==> src/rtl/instruction_decode_pipe.sv <==
// ID stage: register file with write bypass, hazard detection, branch/jump resolution, ID/EX register.
// Optional debug port (dbg_freeze/dbg_addr/dbg_data) is enabled by defining DEBUG_PORT_EN.
module instruction_decode_pipe #(
    parameter int unsigned DATA_W = 32,
    parameter int unsigned NREG   = 32,
    localparam int unsigned REG_AW = $clog2(NREG)
) (
    input  logic              clk,
    input  logic              rst,
    input  logic              if_valid,
    input  logic [DATA_W-1:0] if_pc,
    input  logic [31:0]       if_instr,
    input  logic              id_flush,
    input  logic              ex_stall,
    input  logic              ex_reg_write,
    input  logic              ex_mem_read,
    input  logic [REG_AW-1:0] ex_dst,
    input  logic [REG_AW-1:0] mem_dst,
    input  logic              mem_reg_write,
    input  logic              wb_we,
    input  logic [REG_AW-1:0] wb_waddr,
    input  logic [DATA_W-1:0] wb_wdata,
    output logic              id_ready,
    output logic              redirect,
    output logic [DATA_W-1:0] redirect_pc,
    output logic              ex_valid,
    output logic [8:0]        ex_ctrl,
    output logic [DATA_W-1:0] ex_pc,
    output logic [DATA_W-1:0] ex_rega,
    output logic [DATA_W-1:0] ex_regb,
    output logic [DATA_W-1:0] ex_imm,
    output logic [REG_AW-1:0] ex_rs,
    output logic [REG_AW-1:0] ex_rt,
    output logic [REG_AW-1:0] ex_rd
`ifdef DEBUG_PORT_EN
    ,
    input  logic              dbg_freeze,
    input  logic [REG_AW-1:0] dbg_addr,
    output logic [DATA_W-1:0] dbg_data
`endif
);

    localparam logic [5:0] OpRType = 6'h00;
    localparam logic [5:0] OpJ     = 6'h02;
    localparam logic [5:0] OpBeq   = 6'h04;
    localparam logic [5:0] OpBne   = 6'h05;
    localparam logic [5:0] FnJr    = 6'h08;

    logic [DATA_W-1:0] regs [NREG];
    logic              rfWe;
    logic              holdIdEx;

    logic [5:0]        op;
    logic [5:0]        funct;
    logic [REG_AW-1:0] rs;
    logic [REG_AW-1:0] rt;
    logic [REG_AW-1:0] rd;
    logic [DATA_W-1:0] rsVal;
    logic [DATA_W-1:0] rtVal;
    logic [DATA_W-1:0] imm;
    logic [DATA_W-1:0] simm;
    logic [DATA_W-1:0] pc4;
    logic [8:0]        ctrl;
    logic              isBranch;
    logic              isJr;
    logic              loadUse;
    logic              branchStall;
    logic              bubble;

    assign op    = if_instr[31:26];
    assign funct = if_instr[5:0];
    assign rs    = if_instr[21+REG_AW-1:21];
    assign rt    = if_instr[16+REG_AW-1:16];
    assign rd    = if_instr[11+REG_AW-1:11];

`ifdef DEBUG_PORT_EN
    assign rfWe     = wb_we && !dbg_freeze;
    assign holdIdEx = ex_stall || dbg_freeze;
`else
    assign rfWe     = wb_we;
    assign holdIdEx = ex_stall;
`endif

    // Same-cycle write-back is forwarded so ID never sees a stale register.
    function automatic logic [DATA_W-1:0] readReg(input logic [REG_AW-1:0] addr);
        if (addr == '0) begin
            return '0;
        end
        if (rfWe && wb_waddr == addr) begin
            return wb_wdata;
        end
        return regs[addr];
    endfunction

    assign rsVal = readReg(rs);
    assign rtVal = readReg(rt);

`ifdef DEBUG_PORT_EN
    assign dbg_data = readReg(dbg_addr);
`endif

    always_ff @(posedge clk or negedge rst) begin
        if (!rst) begin
            for (int i = 0; i < NREG; i++) begin
                regs[i] <= '0;
            end
        end else if (rfWe && wb_waddr != '0) begin
            regs[wb_waddr] <= wb_wdata;
        end
    end

    // Control word {EXE[3:0], MEM[2:0], WB[1:0]}:
    // EXE = {RegDst, ALUOp[1:0], ALUSrc}, MEM = {Branch, MemRead, MemWrite}, WB = {RegWrite, MemtoReg}.
    always_comb begin
        ctrl = '0;
        case (op)
            6'h00: begin
                if (funct != FnJr) begin
                    ctrl = 9'b1100_000_10;
                end
            end
            6'h23:                      ctrl = 9'b0001_010_11;
            6'h2B:                      ctrl = 9'b0001_001_00;
            6'h04, 6'h05:               ctrl = 9'b0010_100_00;
            6'h08, 6'h09:               ctrl = 9'b0001_000_10;
            6'h0A, 6'h0B, 6'h0C, 6'h0D,
            6'h0E, 6'h0F:               ctrl = 9'b0111_000_10;
            default:                    ctrl = '0;
        endcase
    end

    assign simm = {{(DATA_W-16){if_instr[15]}}, if_instr[15:0]};

    always_comb begin
        imm = simm;
        if (op == 6'h0C || op == 6'h0D || op == 6'h0E) begin
            imm = {{(DATA_W-16){1'b0}}, if_instr[15:0]};
        end else if (op == 6'h0F) begin
            imm = DATA_W'({if_instr[15:0], 16'h0000});
        end
    end

    assign isBranch = (op == OpBeq) || (op == OpBne);
    assign isJr     = (op == OpRType) && (funct == FnJr);

    assign loadUse = if_valid && ex_mem_read && (ex_dst != '0) &&
                     ((ex_dst == rs) || (ex_dst == rt));

    // Branches resolve in ID, so any in-flight producer of an operand must drain first.
    assign branchStall = if_valid && (isBranch || isJr) &&
        ((ex_reg_write && (ex_dst != '0) && ((ex_dst == rs) || (ex_dst == rt))) ||
         (mem_reg_write && (mem_dst != '0) && ((mem_dst == rs) || (mem_dst == rt))));

    assign id_ready = !holdIdEx && !loadUse && !branchStall;
    assign bubble   = loadUse || branchStall || id_flush || !if_valid;
    assign pc4      = if_pc + DATA_W'(4);

    always_comb begin
        redirect    = 1'b0;
        redirect_pc = '0;
        if (if_valid && id_ready && !id_flush) begin
            if ((op == OpBeq && rsVal == rtVal) || (op == OpBne && rsVal != rtVal)) begin
                redirect    = 1'b1;
                redirect_pc = pc4 + (simm << 2);
            end else if (op == OpJ) begin
                redirect    = 1'b1;
                redirect_pc = {pc4[DATA_W-1:28], if_instr[25:0], 2'b00};
            end else if (isJr) begin
                redirect    = 1'b1;
                redirect_pc = rsVal;
            end
        end
    end

    always_ff @(posedge clk or negedge rst) begin
        if (!rst) begin
            ex_valid <= 1'b0;
            ex_ctrl  <= '0;
            ex_pc    <= '0;
            ex_rega  <= '0;
            ex_regb  <= '0;
            ex_imm   <= '0;
            ex_rs    <= '0;
            ex_rt    <= '0;
            ex_rd    <= '0;
        end else if (!holdIdEx) begin
            ex_valid <= !bubble;
            ex_ctrl  <= bubble ? 9'd0 : ctrl;
            ex_pc    <= if_pc;
            ex_rega  <= rsVal;
            ex_regb  <= rtVal;
            ex_imm   <= imm;
            ex_rs    <= rs;
            ex_rt    <= rt;
            ex_rd    <= rd;
        end
    end

endmodule
==> config.mk <==
export PLATFORM = asap7
export DESIGN_NAME = instruction_decode_pipe
export DESIGN_NICKNAME = d
export VERILOG_FILES = /design/src/rtl/instruction_decode_pipe.sv
export SDC_FILE = /design/constraint.sdc
export NUM_CORES = 2
export LEC_CHECK = 0
export BUFFER_PORTS_ARGS = -buffer_cell BUFx2_ASAP7_75t_R
export CAP_MARGIN = 10
export CORE_ASPECT_RATIO = 0.7
export CORE_MARGIN = 1.5
export CORE_UTILIZATION = 40
export CORNER = TC
export CTS_BUF_LIST = BUFx16f_ASAP7_75t_R
export DETAILED_ROUTE_END_ITERATION = 10
export SETUP_SLACK_MARGIN = 30.0
export SLEW_MARGIN = 15
export SYNTH_ARGS = -nofsm -noshare
export SYNTH_HDL_FRONTEND = slang
export SYNTH_SLANG_ARGS = --single-unit
==> constraint.sdc <==
# times in ps, capacitances in fF
create_clock -name clk -period 687 [get_ports clk]
set_input_delay 0 -clock clk [delete_from_list [all_inputs] [get_ports clk]]
set_output_delay 0 -clock clk [all_outputs]
set_load 3 [all_outputs]
==> results.py <==
metrics = {
    "global_routing": {
        "gr-usage-m2_pct": 37.0,
        "m4_usage_pct": 8.11,
        "track_usage_pct": 15.0,
        "gr-usage-m3_pct": 26.8,
        "gr-max-usage-layer": "M2",
        "grt_pass1_vias": 74254,
        "maximum_number_of_pins_on_one_net_before_global_route_repair": 125,
        "grt_pass1_wl_um": 53500,
        "globalRoute.totalOverflow": 0,
    },
    "yosys": {
        "async_reset_ff_share_pct": 100,
        "synth_cells": 8253,
        "yosys_warnings": 1,
        "yosysSeqAreaShare_pct": 40.4,
        "synth_area_per_cell_um2": 0.130,
        "postSynth.topFlopCell": "DFFASRHQNx1_ASAP7_75t_R",
        "synthesis.area_um2": 1070,
        "yosys_cell_types": 46,
        "synth.ff_latch_count": 1144,
    },
    "critical_path": {
        "crit-reg2reg-launch": "regs[462]",
        "critical_path_destination": "redirect_pc[16]",
        "ff2ff_path_depth": 10,
        "critPathKind": "in2out",
        "crit_path_end_kind": "primary output",
        "path_max_fanout": 75,
        "worst-r2r-setup-slack_ps": 309,
        "crit_required_ps": 687,
        "crit_start": "if_instr[21]",
        "critPathLaunchType": "primary input",
        "crit_arrival_ps": 766,
        "reg_to_reg_end": "ex_regb[14]",
    },
    "die": {
        "die_area_um2": 3010,
        "floorplan.initialDensity_pct": 40.2,
        "core_um2": 2670,
        "die_outline_width_um": 64.9,
        "die_y_extent_um": 46.4,
        "fp-row-count": 160,
        "io_pins": 307,
    },
    "clocking": {
        "cts_num_sinks": 1144,
        "cts.clk_slew.worst_paths_ps": 20,
        "cts_tree": "done",
        "cts_inserted_buffers": 61,
        "clock_insertion_delay_at_the_later_pin_of_the_skew_report_ps": 107,
        "clock_tree.root_cell": "BUFx16f_ASAP7_75t_R",
        "clockBufferDepth": 3,
        "htreeDepth": 2,
    },
    "detailed_routing": {
        "drt_wl_total_um": 39500,
        "antenna_left": 0,
        "routed_via_density": 8.91,
        "detailedRoute.firstIterationViolations": 3250,
        "route.vias.total": 92418,
        "detail_route.wl_per_cell_um": 3.81,
        "drc_errors": 0,
        "drt_pass1_iterations": 6,
    },
    "power_and_ir_drop": {
        "clockPowerShare_pct": 22.4,
        "combinationalPowerShare_pct": 34.3,
        "max-vdd-ir-drop_mv": 3.09,
        "powerDensity_nw_per_um2": 5380,
        "power.switching_mw": 2.30,
        "leakagePower_nw": 817,
        "p_seq_share_pct": 43.3,
        "switching_share_pct": 35.2,
        "total_power_mw": 6.52,
        "cell_internal_pwr_mw": 4.22,
    },
    "place": {
        "dp.final_hpwl_um": 25200,
        "placed_cells_incl_taps": 9733,
        "numPortBuffers": 306,
        "gpl.final_weighted_congestion": 0.625,
    },
    "final_layout": {
        "final.fill_count": 13407,
        "drive_gt1_share_pct": 28.8,
        "finalNetCount": 9955,
        "layout-area-overhead-vs-synth_pct": 12.7,
        "finished_layout_cells": 10368,
        "most_common_cell_after_layout_fill_and_taps_aside": "AO21x1_ASAP7_75t_R",
        "mostFrequentLayoutCells": "AO21x1_ASAP7_75t_R (1376), DFFASRHQNx1_ASAP7_75t_R (1144), TIEHIx1_ASAP7_75t_R (1144)",
        "sequential_cell_area_um2": 434,
        "num_antenna_cells": 0,
        "multi_input_area_um2": 551,
    },
    "run_status": {
        "run_status": "finished, violations left",
        "violated_checks": "setup timing",
    },
    "timing": {
        "post-route-worst-setup-slack_ps": -78.5,
        "grt_setup_unrepaired": "yes",
        "fin_skew_ps": 12.9,
        "min_period_over_period_pct": 111,
        "post-route-min-period_ps": 766,
        "timing.final.max_slew_violations": 0,
        "tightest_slew_ps": 317,
        "max_clock_freq_mhz": 1310,
        "final-setup-viol-count": 33,
        "whs_ps": 12.2,
        "worst_slew_margin_rel_pct": 0.956,
        "final_hold_viol_count": 0,
    },
    "min_path": {
        "hold_path.class": "in2async",
    },
    "run": {
        "max_cap_viol_count": 0,
    },
}
[worst min path at each step]
stage                      startpoint    endpoint  slack [ps]  cells past startpoint
final                             rst   regs[702]          12                      6
after global routing      wb_wdata[9]  ex_regb[9]          13                      6
after CTS                   if_pc[27]   ex_pc[27]         0.1                      7
after detailed placement          rst    regs[79]          14                      1
after global placement       if_pc[1]    ex_pc[1]          26                      2
after floorplan                   rst  ex_ctrl[1]         -21                      0
[worst max-delay path: stages]
cell and delay, ps:
BUFx8_ASAP7_75t_R 26, BUFx10_ASAP7_75t_R 47, OA211x2_ASAP7_75t_R 113, OR3x1_ASAP7_75t_R 32, AND3x1_ASAP7_75t_R 22, OR4x1_ASAP7_75t_R 41, AND3x1_ASAP7_75t_R 24, AO221x1_ASAP7_75t_R 37
OR5x1_ASAP7_75t_R 48, OR5x1_ASAP7_75t_R 62, OR5x1_ASAP7_75t_R 64, NAND2x2_ASAP7_75t_R 28, BUFx6f_ASAP7_75t_R 27, AO222x2_ASAP7_75t_R 28, AND2x4_ASAP7_75t_R 21, BUFx6f_ASAP7_75t_R 18
[sequential cells by signal, indices dropped and copies added, names as in the netlist]
name / cells
ex_rs: 5
ex_rd: 5
ex_valid: 1
regs: 992
ex_pc: 32
ex_rega: 32
ex_regb: 32
ex_rt: 5
ex_ctrl: 8
ex_imm: 32
[per-stage QoR]
stage | area, um2 | TNS (ps) | setup WS [ps] | util (%)
floorplan | 1120 | 0 | 133 | -
global placement | 1140 | 0 | 0.675 | 42.6
detailed placement | 1140 | -0.408 | -0.222 | 42.7
CTS | 1210 | -1741 | -59.3 | 45.2
global route | 1210 | -1827 | -60.6 | 45.3
finish | 1210 | -2401 | -78.5 | 45.3
[layer usage]
layer / share of wire, % / wire length, um / up-vias
M7: 0 / 0 / -
M6: 0.16 / 63 / 0
M5: 2.6 / 1020 / 29
M4: 20 / 8010 / 793
M3: 43 / 16900 / 9861
M2: 34 / 13500 / 51706
M1: - / - / 30029
[final cells by class]
type / count / area share, %
Timing Repair Buffer: 1175 / 8.75
Multi-Input combinational cell: 5620 / 45.5
Sequential cell: 1144 / 35.8
Clock buffer: 63 / 1.67
Tie cell: 1144 / 4.13
Inverter: 687 / 2.50
Clock inverter: 53 / 0.435
Tap cell: 482 / 1.16
[power groups by stage]
stage | Clock [mW] | Combinational, mW | Sequential [mW]
2_1_floorplan | 0 | 1.74 | 2.81
3_3_place_gp | 0 | 2.08 | 2.86
3_5_place_dp | 0 | 2.10 | 2.86
4_1_cts | 1.45 | 2.19 | 2.82
5_1_grt | 1.51 | 2.32 | 2.85
6_report | 1.46 | 2.24 | 2.82
[cell usage after synthesis, drive strengths merged (8+ instances only)]
cell type     n  area share [%]
AO21       1376              11
DFFASRHQN  1144              40
NOR2       1051             8.6
NAND2       835             6.8
BUF         801             5.6
OA211       782             8.5
INV         687             2.8
AND2        325             2.6
OR3         278             2.3
OA21        164             1.6
AND3        137             1.1
AO221        87             1.2
XNOR2        84             1.3
OR2          55            0.45
XOR2         55            0.82
AO32         51            0.55
OAI21        45            0.49
OR4          39            0.37
AND4         36            0.34
AO222        32            0.52
AO22         28            0.34
OR5          25            0.27
AOI211       24            0.39
AO33         18            0.24
AOI21        15            0.16
OAI22        14            0.19
AOI22         9            0.12
MAJ           8           0.098
OA33          8            0.11
[cell families after synthesis]
group / synth area share [%]
adder cells (fa/ha/maj): 0.136
flip-flops: 40.4
AND/OR/NAND/NOR: 23.0
other: 0.00407
buffers and inverters: 8.40
AO/OA/AOI/OAI: 26.0
XOR/XNOR: 2.08
[timing repair]
action	4_1_cts	5_1_grt
setup buffers	20	8
gates resized for setup	87	8
gates cloned	3	0
hold buffers	482	0
hold endpoints to repair	1767	0
pin swaps	23	19
endpoints found under the setup margin	33	33
Note: power is estimated with default switching activity, not from simulation.
